<file path="src/rtl/push_feedback_driver_pkg.sv">
// ============================================================================
// push_feedback_driver_pkg : shared rhythm package (state codes, timing defaults)
// Revision : 1.0
// ============================================================================
`default_nettype none

package push_feedback_driver_pkg;

  typedef enum logic [1:0] {
    S_IDLE = 2'd0,
    S_ON   = 2'd1,
    S_GAP  = 2'd2
  } fb_state_t;

  localparam int CNT_W  = 22;
  localparam int HALF_W = 15;

  localparam int DEF_HOLD_MAX  = 2_500_000;
  localparam int DEF_GAP_MAX   = 500_000;
  localparam int DEF_TONE_HALF = 25_000;

endpackage

`default_nettype wire

</file>
<file path="src/rtl/push_feedback_driver_tone_divider.sv">
// ============================================================================
// tone_divider : buzzer square-wave generator, held cleared while disabled
// Revision : 1.0
// ============================================================================
`default_nettype none

module tone_divider
  import push_feedback_driver_pkg::*;
#(
  parameter int TONE_HALF = DEF_TONE_HALF
) (
  input  logic i_Clk,
  input  logic i_Rst,
  input  logic i_En,
  output logic o_Tone
);

  localparam logic [HALF_W-1:0] c_HalfLast = HALF_W'(TONE_HALF - 1);

  logic [HALF_W-1:0] r_Half;
  logic              r_Tone;

  always_ff @(posedge i_Clk or negedge i_Rst) begin
    if (!i_Rst) begin
      r_Half <= '0;
      r_Tone <= 1'b0;
    end else if (!i_En) begin
      r_Half <= '0;
      r_Tone <= 1'b0;
    end else if (r_Half == c_HalfLast) begin
      r_Half <= '0;
      r_Tone <= ~r_Tone;
    end else begin
      r_Half <= r_Half + 1'b1;
    end
  end

  assign o_Tone = r_Tone;

endmodule

`default_nettype wire

</file>
<file path="src/rtl/push_feedback_driver.sv">
// ============================================================================
// push_feedback_driver : LED/buzzer feedback sequencer with retrigger and gap
// Revision : 1.0
// ============================================================================
`default_nettype none

module push_feedback_driver
  import push_feedback_driver_pkg::*;
#(
  parameter int HOLD_MAX  = DEF_HOLD_MAX,
  parameter int GAP_MAX   = DEF_GAP_MAX,
  parameter int TONE_HALF = DEF_TONE_HALF
) (
  input  logic i_Clk,
  input  logic i_Rst,
  input  logic i_fPush,
  input  logic i_Mute,
  output logic o_Led,
  output logic o_Buzz,
  output logic o_Busy,
  output logic o_fDone
);

  if (HOLD_MAX < 1 || HOLD_MAX > (1 << CNT_W)) begin : g_bad_hold
    $error("HOLD_MAX out of range for 22-bit counter");
  end
  if (GAP_MAX < 1 || GAP_MAX > (1 << CNT_W)) begin : g_bad_gap
    $error("GAP_MAX out of range for 22-bit counter");
  end
  if (TONE_HALF < 1 || TONE_HALF > (1 << HALF_W)) begin : g_bad_tone
    $error("TONE_HALF out of range for 15-bit counter");
  end

  localparam logic [CNT_W-1:0] c_HoldLast = CNT_W'(HOLD_MAX - 1);
  localparam logic [CNT_W-1:0] c_GapLast  = CNT_W'(GAP_MAX - 1);

  fb_state_t        r_State;
  logic [CNT_W-1:0] r_Cnt;
  logic             r_Pend;
  logic             w_On;
  logic             w_Tone;

  always_ff @(posedge i_Clk or negedge i_Rst) begin
    if (!i_Rst) begin
      r_State <= S_IDLE;
      r_Cnt   <= '0;
      r_Pend  <= 1'b0;
    end else begin
      case (r_State)
        S_IDLE: begin
          r_Cnt  <= '0;
          r_Pend <= 1'b0;
          if (i_fPush) r_State <= S_ON;
        end
        S_ON: begin
          // A push on the terminal cycle still wins: it retriggers instead of ending.
          if (i_fPush) begin
            r_Cnt <= '0;
          end else if (r_Cnt == c_HoldLast) begin
            r_Cnt   <= '0;
            r_State <= S_GAP;
          end else begin
            r_Cnt <= r_Cnt + 1'b1;
          end
        end
        S_GAP: begin
          if (r_Cnt == c_GapLast) begin
            r_Cnt   <= '0;
            r_Pend  <= 1'b0;
            r_State <= (r_Pend || i_fPush) ? S_ON : S_IDLE;
          end else begin
            r_Cnt <= r_Cnt + 1'b1;
            if (i_fPush) r_Pend <= 1'b1;
          end
        end
        default: begin
          r_State <= S_IDLE;
          r_Cnt   <= '0;
          r_Pend  <= 1'b0;
        end
      endcase
    end
  end

  assign w_On = (r_State == S_ON);

  tone_divider #(
    .TONE_HALF (TONE_HALF)
  ) u_tone (
    .i_Clk  (i_Clk),
    .i_Rst  (i_Rst),
    .i_En   (w_On),
    .o_Tone (w_Tone)
  );

  assign o_Led   = w_On;
  assign o_Buzz  = w_Tone & w_On & ~i_Mute;
  assign o_Busy  = (r_State != S_IDLE);
  assign o_fDone = (r_State == S_GAP) && (r_Cnt == c_GapLast) && !r_Pend && !i_fPush;

endmodule

`default_nettype wire

</file>
<file path="config.mk">
export PLATFORM = asap7
export DESIGN_NAME = push_feedback_driver
export DESIGN_NICKNAME = d
export VERILOG_FILES = /design/src/rtl/push_feedback_driver_pkg.sv /design/src/rtl/push_feedback_driver_tone_divider.sv /design/src/rtl/push_feedback_driver.sv
export SDC_FILE = /design/constraint.sdc
export NUM_CORES = 1
export LEC_CHECK = 0
export ABC_CLOCK_PERIOD_IN_PS = 260
export BUFFER_PORTS_ARGS = -buffer_cell BUFx3_ASAP7_75t_R
export CORE_UTILIZATION = 50
export CORNER = BC
export DETAILED_ROUTE_END_ITERATION = 12
export GPL_TIMING_DRIVEN = 0
export PLACE_DENSITY_LB_ADDON = 0.1
export SYNTH_ARGS = -nofsm -noshare
export SYNTH_HDL_FRONTEND = slang
export SYNTH_HIERARCHICAL = 1
export SYNTH_MINIMUM_KEEP_SIZE = 0
export SYNTH_SLANG_ARGS = --single-unit
</file>
<file path="constraint.sdc">
# times in ps, capacitances in fF
create_clock -name i_Clk -period 260 [get_ports i_Clk]
set_clock_uncertainty 15 [all_clocks]
set_input_delay 0 -clock i_Clk [delete_from_list [all_inputs] [get_ports i_Clk]]
set_output_delay 0 -clock i_Clk [all_outputs]
set_load 0.5 [all_outputs]
</file>
==> results_dict.tcl, run 1 <==
set metrics [dict create \
    crit_fanout 10 \
    setup_viol 0 \
    power_density_nw_per_um2 12100 \
    ys_seq_area_share_pct 46.2 \
    worstSkewPairLatency_ps 41 \
    critical_path_buf_inv_count 3 \
    cts_buffer_depth 2 \
    rows 30 \
    first_iter_violations 53 \
    switching_share_pct 33.4 \
    finalWeightedCongestion 0.542 \
    slew_viol_final 0 \
    initial_utilization_pct 50.9 \
    diodes 0 \
    grt_usage_pct 7.27 \
    critPathRequiredTime_ps 245 \
    slowest_stage "DFFASRHQNx1" \
    switching_power_mw 0.158 \
    timing.fmax_ghz 4.15 \
    die_h_um 10.2 \
    die_x_um 10.2 \
    clockPowerShare_pct 32.8 \
    grt_max_degree 42 \
    ant_nets 0 \
    dieArea_um2 104 \
    io_buffers 7 \
    drt-wirelength-per-cell_um 1.71 \
    pwr-share-seq_pct 46.4 \
    synthesis.area_um2 33.6 \
    worst_pin_slew_ps 138 \
    final_nets 285 \
    total_power_mw 0.473 \
    final_cell_mix "DFFASRHQNx1, TIEHIx1, NAND2x1, BUFx2, OR3x1" \
    via_per_inst 6.79 \
    power_leakage_nw 19.8 \
    cts_sinks 41 \
    ys_seq_elements 41 \
    crit_top_cell "AND4x1" \
    hp-class "in2async" \
    grt_pass1_vias 2047 \
    crit_path_cell_trace "OR5x1 > BUFx6f > INVx1 > AND4x1 > AND4x1 > BUFx3" \
    htree_num_levels 2 \
    grt-ovfl-total 0 \
    cts_buffers 5 \
    syn-instance-count 220 \
    drive_above_1_share_pct 33.0 \
    ys_async_sr_fraction_pct 100 \
    slew_headroom_pct 56.9 \
    synth_flop_cell "DFFASRHQNx1" \
    cts_setup_buffers 0 \
    min_period_over_period_pct 92.6 \
    ys.warnings.count 33 \
    drc 0 \
    num_vias 2321 \
    path_clk_slew_ps 28 \
    rsz0062_at_grt "no" \
    path_class "reg2out" \
    p_int_mw 0.315 \
    io_pins 8 \
    start_kind "register" \
    status "complete, no violations" \
    crit_family "simple AND/OR/NAND/NOR gates" \
    min_period_ps 241 \
    cp-end-kind "primary output" \
    dr.pass1.iters 2 \
    cts.repair.resized 0 \
    ys_types 32 \
    synth.avg_cell_area_um2 0.153 \
    pwr-share-comb_pct 20.8 \
    area_growth_pct 16.4 \
    drv_cap 0 \
    routed_wl_um 586 \
    totalNegativeSetupSlack_ps 0 \
    clock_tree.root_cell "BUFx2" \
    tritoncts "done" \
    dpl.hpwl_um 419 \
    core-area_um2 66.0 \
    hold_viol 0 \
    cp.arrival_ps 226 \
    grt_pass1_wl_um 942 \
    peakVddDrop_mv 2.67 \
    cp_slowest_stage_delay_ps 58 \
    cts-hold-fix-buffers 7 \
]
## power by group through the flow
stage,Combinational (mW),Clock [mW],Sequential (mW)
floorplan,0.0836,0,0.220
global placement,0.0939,0,0.224
detailed placement,0.0949,0,0.225
CTS,0.0977,0.158,0.219
global route,0.103,0.164,0.222
finish,0.0985,0.155,0.220
## state kept, by name (all words and copies together), names as in the netlist
register       cells
u_tone/r_Half     15
u_tone/o_Tone      1
r_Cnt             22
r_State            2
r_Pend             1
## cell families after synthesis
group,synth area share (%)
xor gates and xnor gates,3.82
buffers and inverters,5.03
and+or+nand+nor,28.1
DFF,46.2
AOI/OAI and AO/OA,16.6
other,0.260
## per-stage QoR
step           hold WS (ps)  setup slack [ps]  instances  util (%)  area (µm²)
2_1_floorplan         -31.9              35.2        259         -        35.3
3_3_place_gp         -0.122              24.3        326      57.1        37.7
3_5_place_dp         -0.153              23.7        326      57.1        37.7
4_1_cts               0.436              17.7        341      59.2        39.1
5_1_grt                8.37              7.99        342      59.3        39.1
6_report               7.00              19.3        342      59.3        39.1
## final timing paths
path	from	endpoint	slack [ps]	cells past startpoint
min reg2reg	u_tone/o_Tone$_DFFE_PN0P_	u_tone/o_Tone$_DFFE_PN0P_	37	2
max reg2reg	r_Cnt[0]$_DFF_PN0_	r_Cnt[12]$_DFF_PN0_	20	6
max	r_Cnt[0]$_DFF_PN0_	o_fDone	19	6
max in group asynchronous	i_Rst	r_Cnt[18]$_DFF_PN0_	187	5
min	i_Rst	r_Pend$_DFFE_PN0P_	7	5
min in group i_Clk	i_fPush	r_State[0]$_DFFE_PN0P_	9	6
## cell usage after synthesis (all sizes together) (6+ instances only)
cell type  count  share of area, %
AND2           6               1.6
AND3          13               3.4
BUF           12               3.3
DFFASRHQN     41                46
INV           13               1.7
NAND2         20               5.2
OA21           9               2.7
OA211         15               5.2
OAI21         15               5.2
OR2           11               2.9
OR3           18               4.9
OR4           15               4.6
XOR2           7               3.3
## cell type report
cell class	count	area (µm²)
buffer	12	1.12
clock buffer	7	0.773
clock inverter	1	0.102
fill	357	26.9
inverter	13	0.569
multi-input combinational	152	16.3
sequential	41	15.5
tap	60	1.75
tie	41	1.79
timing repair buffer	15	1.20
## worst reg2reg max path, delay by kind of cell, from the launching register on
kind	cells	stage delay, ps
DFF	1	58
buffers and inverters	2	40
xor gates and xnor gates	1	26
and+or+nand+nor	2	74
AOI/OAI and AO/OA	1	15
## routing by layer
layer / wire length [µm] / global-route usage, % / vias up
M1: - / - / 870
M2: 228 / 16.6 / 1322
M3: 305 / 15.3 / 116
M4: 41 / 1.76 / 13
M5: 10 / 1.75 / 0
M6: 0 / 0 / 0
M7: 0 / 0 / -
(Power assumes the default switching activity.)
==> run 2: changes to the inputs <==
SETUP_SLACK_MARGIN = 30.0   (was unset)
==> results_dict.tcl, run 2 (same netlist as run 1, synthesis figures left out) <==
set metrics [dict create \
    timing.fmax_ghz 4.32 \
    p_int_mw 0.318 \
    setup_ws_ps 28.8 \
    wl_m4_um 45 \
    wl_m3_um 311 \
    grt_pass1_vias 2086 \
    power_leakage_nw 21.1 \
    rsz0062_at_grt "yes" \
    grt_max_degree 42 \
    startpoint "r_Cnt[3]$_DFF_PN0_" \
    grt_usage_pct 7.35 \
    power_density_nw_per_um2 11900 \
    first_iter_violations 32 \
    cts_buffers 5 \
    r2r_slack_ps 29 \
    crit_path_cell_trace "OR5x1 > BUFx6f > OR4x1 > BUFx6f > XOR2x2 > OA21x2" \
    critical_path_buf_inv_count 2 \
    crit_family "simple AND/OR/NAND/NOR gates" \
    min_period_ps 231 \
    dieArea_um2 104 \
    placed_area_um2 37.7 \
    crit_fanout 10 \
    drive_above_1_share_pct 35.4 \
    final_cells 351 \
    cp.arrival_ps 245 \
    rows 30 \
    utilization_pct 60.6 \
    place_worst_setup_slack_ps 23.7 \
    crit_top_cell "BUFx6f" \
    pwr-share-comb_pct 21.6 \
    switching_power_mw 0.160 \
    slew_viol_final 0 \
    final_nets 294 \
    cts_buffer_depth 2 \
    grt-ovfl-total 0 \
    critPathRequiredTime_ps 273 \
    via_per_inst 6.62 \
    drc 0 \
    initial_utilization_pct 50.9 \
    tritoncts "done" \
    worst_r2r_path_depth 6 \
    hp-class "in2async" \
    final_cell_area_um2 40.0 \
    largest_register_ffs 22 \
    slew_headroom_pct 56.8 \
    largest_registers "r_Cnt (22), u_tone/r_Half (15), r_State (2)" \
    grt_pass1_wl_um 955 \
    num_vias 2322 \
    ant_nets 0 \
    clock_tree.root_cell "BUFx2" \
    clockPowerShare_pct 32.7 \
    dpl.hpwl_um 419 \
    hold_viol 0 \
    min_period_over_period_pct 88.9 \
    area_growth_pct 19.0 \
    diodes 0 \
    die_h_um 10.2 \
    status "complete, no violations" \
    die_x_um 10.2 \
    path_clk_slew_ps 29 \
    drv_cap 0 \
    r2r-start "r_Cnt[3]$_DFF_PN0_" \
    io_buffers 7 \
    dp.cells 326 \
    start_kind "register" \
    top_register "r_Cnt" \
    setup_viol 0 \
    dr.pass1.iters 4 \
    worstSkewPairLatency_ps 41 \
    total_power_mw 0.477 \
    crit_cells 6 \
    io_pins 8 \
    routed_wl_um 596 \
    worst_pin_slew_ps 138 \
    whs_ps 6.56 \
    path_class "reg2reg" \
    pwr-share-seq_pct 45.8 \
    switching_share_pct 33.4 \
    slowest_stage "DFFASRHQNx1" \
    fillers 366 \
    cp_slowest_stage_delay_ps 50 \
    cts_sinks 41 \
    cp-end-kind "register" \
    final_cell_mix "DFFASRHQNx1, TIEHIx1, NAND2x1, BUFx3, BUFx2" \
    peakVddDrop_mv 2.68 \
    drt-m2-wl_um 227 \
    finalWeightedCongestion 0.542 \
    drt-wirelength-per-cell_um 1.70 \
    totalNegativeSetupSlack_ps 0 \
    htree_num_levels 2 \
    core-area_um2 66.0 \
]
[run 2: changes by cell type in the layout (fill, tap and decap cells not counted), sizes merged]
| cell | previous run | this run |
|---|---|---|
| BUF | 34 | 43 |
[run 2: worst paths after layout]
path	endpoint
worst min register to register	u_tone/o_Tone$_DFFE_PN0P_
worst max register to register	r_Cnt[12]$_DFF_PN0_
min in group i_Clk	r_State[0]$_DFFE_PN0P_
worst max-delay path	r_Cnt[12]$_DFF_PN0_
max in group asynchronous	r_Cnt[18]$_DFF_PN0_
worst min-delay path	r_State[1]$_DFFE_PN0P_
[run 2: cell type report]
cell class / instances / area (µm²) / share of cell area (%)
buffer: 12 / 1.15 / 2.88
clock buffer: 7 / 0.773 / 1.93
clock inverter: 1 / 0.102 / 0.255
inverter: 13 / 0.598 / 1.49
multi-input combinational: 152 / 16.3 / 40.8
sequential: 41 / 15.5 / 38.9
tap: 60 / 1.75 / 4.37
tie: 41 / 1.79 / 4.48
timing repair buffer: 24 / 1.98 / 4.96
[run 2: what timing repair did]
action,4_1_cts,5_1_grt
pin swaps,1,3
setup endpoints to repair,15,4
hold endpoints to repair,44,3
resized for setup,0,3
hold buffers,7,1
setup buffers,5,4
[run 2: worst min-delay path, stage by stage]
cell,delay (ps)
BUFx2,10
BUFx2,11
BUFx2,11
BUFx3,11
BUFx2,51
[run 2: metal layers]
metal / global-route usage (%) / part of all wire [%] / vias to the layer above
M4: 1.76 / 7.6 / 15
M7: 0 / 0 / -
M6: 0 / 0 / 0
M1: - / - / 888
M3: 15.5 / 52 / 109
M2: 16.7 / 38 / 1310
M5: 1.75 / 1.8 / 0
[run 2: power groups by stage]
stage,logic [mW],clock network (mW),registers [mW]
CTS,0.101,0.158,0.218
finish,0.103,0.156,0.218
floorplan,0.0836,0,0.220
global placement,0.0939,0,0.224
detailed placement,0.0949,0,0.225
global route,0.108,0.164,0.220
==> run 3: changes to the inputs <==
ABC_AREA = 1   (was unset)
==> results_dict.tcl, run 3 <==
set metrics [dict create \
    setup_ws_ps 37.5 \
    rows 33 \
    min_period_ps 223 \
    largest_registers "r_Cnt (22), u_tone/r_Half (15), r_State (2)" \
    grt_pass1_vias 2374 \
    synth.avg_cell_area_um2 0.138 \
    crit_top_cell "NOR2x2" \
    dpl.hpwl_um 474 \
    worstSkewPairLatency_ps 40 \
    top_register "r_Cnt" \
    worst_pin_slew_ps 135 \
    final_cell_mix "NOR2x1, INVx1, DFFASRHQNx1, TIEHIx1, NAND2x1" \
    min_period_over_period_pct 85.6 \
    grt_pass1_wl_um 1070 \
    num_vias 2612 \
    slew_headroom_pct 57.7 \
    synthesis.area_um2 41.9 \
    core-area_um2 81.3 \
    clock_tree.root_cell "BUFx2" \
    dieArea_um2 125 \
    synth_top_area_share_pct 37.1 \
    drc 0 \
    cp_slowest_stage_delay_ps 52 \
    grt_max_degree 42 \
    peakVddDrop_mv 4.61 \
    r2r_slack_ps 37 \
    power_leakage_nw 25.1 \
    slowest_stage "DFFASRHQNx1" \
    cts_buffer_depth 2 \
    ys_seq_elements 41 \
    finalWeightedCongestion 0.516 \
    ys.warnings.count 33 \
    power_density_nw_per_um2 13700 \
    start_kind "register" \
    setup.worst_path.end "r_Cnt[7]$_DFF_PN0_" \
    r2r_end "r_Cnt[7]$_DFF_PN0_" \
    cts_buffers 5 \
    drt-wirelength-per-cell_um 1.43 \
    cp.arrival_ps 234 \
    io_buffers 7 \
    grt_usage_pct 6.63 \
    initial_utilization_pct 51.6 \
    crit_path_cell_trace "NOR2x2 > NAND2x2 > INVx2 > NAND2x1 > NOR2x2 > AOI21x1 > AOI21x1 > BUFx10 > NOR2x2" \
    cts_sinks 41 \
    ys_types 26 \
    die_h_um 11.2 \
    slew_viol_final 0 \
    drive_above_1_share_pct 29.1 \
    io_pins 8 \
    setup_viol 0 \
    largest_register_ffs 22 \
    dp.cells 417 \
    drv_cap 0 \
    via_per_inst 5.79 \
    startpoint "r_Cnt[0]$_DFF_PN0_" \
    path_class "reg2reg" \
    critPathRequiredTime_ps 271 \
    ant_nets 0 \
    yosysTopAreaCell "DFFASRHQNx1" \
    syn-instance-count 305 \
    grt-ovfl-total 0 \
    diodes 0 \
    final_common_cell "NOR2x1" \
    rsz0062_at_grt "no" \
    ys_seq_area_share_pct 37.1 \
    place_worst_setup_slack_ps 27.4 \
    worst_r2r_path_depth 9 \
    r2r-start "r_Cnt[0]$_DFF_PN0_" \
    netlist_top_cells_area "DFFASRHQNx1, NOR2x1, NAND2x1" \
    area_growth_pct 17.7 \
    tritoncts "done" \
    total_power_mw 0.676 \
    synth_flop_cell "DFFASRHQNx1" \
    die_x_um 11.2 \
    hold_viol 0 \
    dr.pass1.iters 2 \
    final_cells 451 \
    final_nets 388 \
    totalNegativeSetupSlack_ps 0 \
    routed_wl_um 647 \
    synthMostInstantiatedCell "NOR2x1" \
    cp-end-kind "register" \
    crit_fanout 6 \
    htree_num_levels 2 \
    timing.fmax_ghz 4.49 \
    path_clk_slew_ps 25 \
    ys_async_sr_fraction_pct 100 \
    status "complete, no violations" \
    hp-class "in2async" \
    first_iter_violations 49 \
    synth_common_cells "NOR2x1, DFFASRHQNx1, INVx1, NAND2x1" \
]
## run 3: logic make-up after synthesis
group / count (synthesis) / share of synthesized area [%]
simple gates: 158 / 39.6
buf+inv: 50 / 6.57
flops: 41 / 37.1
compound gates: 34 / 8.97
xor+xnor: 20 / 7.65
other cells: 2 / 0.209
## run 3: worst max-delay path: cells and delay by family, from the launching register on
| family | cells | cell delay [ps] |
|---|---|---|
| AOI/OAI and AO/OA | 2 | 37 |
| buffers and inverters | 2 | 34 |
| DFF | 1 | 52 |
| and+or+nand+nor | 5 | 65 |
## run 3: final cells by class
class,count,area (µm²)
fill,447,31.9
multi-input combinational,212,23.6
sequential,41,15.5
timing repair buffer,33,2.83
inverter,46,2.17
tap,66,1.92
tie,41,1.79
clock buffer,8,0.904
buffer,4,0.642
## run 3: routing by layer
metal	GRT usage [%]	up-vias	wire length, µm
M6	0	0	0
M2	15.2	1470	265
M1	-	1057	-
M7	0	-	0
M3	13.9	77	337
M4	1.63	8	36
M5	1.29	0	7
## run 3: per-stage QoR
step	instance area (µm²)	hold WS, ps	utilization, %
2_1_floorplan	43.7	-31.9	-
3_3_place_gp	46.2	1.51	56.8
3_5_place_dp	46.2	1.21	56.8
4_1_cts	48.1	0.562	59.2
5_1_grt	49.4	1.36	60.7
6_report	49.4	0.0775	60.7
## run 3: repair_timing
item                                    in CTS  in global routing
hold buffers                                 8                  0
cloned                                       0                  2
pin swaps                                    0                  5
gates resized for setup                      0                  4
setup buffers                                5                 11
hold endpoints to repair                    56                  0
endpoints found under the setup margin      12                 20
## run 3: worst min path at each step
stage / end / slack, ps / depth (start not counted)
final: r_Cnt[1]$_DFF_PN0_ / 0.08 / 4
after global routing: r_State[0]$_DFFE_PN0P_ / 1 / 7
after CTS: r_State[0]$_DFFE_PN0P_ / 0.6 / 7
after detailed placement: r_Cnt[0]$_DFF_PN0_ / 1 / 1
after global placement: r_Cnt[0]$_DFF_PN0_ / 2 / 1
after floorplan: r_Cnt[0]$_DFF_PN0_ / -32 / 0
## run 3: power by group
group	switching, mW	internal, mW
clock	0.0784	0.0829
sequential	0.0219	0.170
combinational	0.187	0.137
total	0.287	0.389
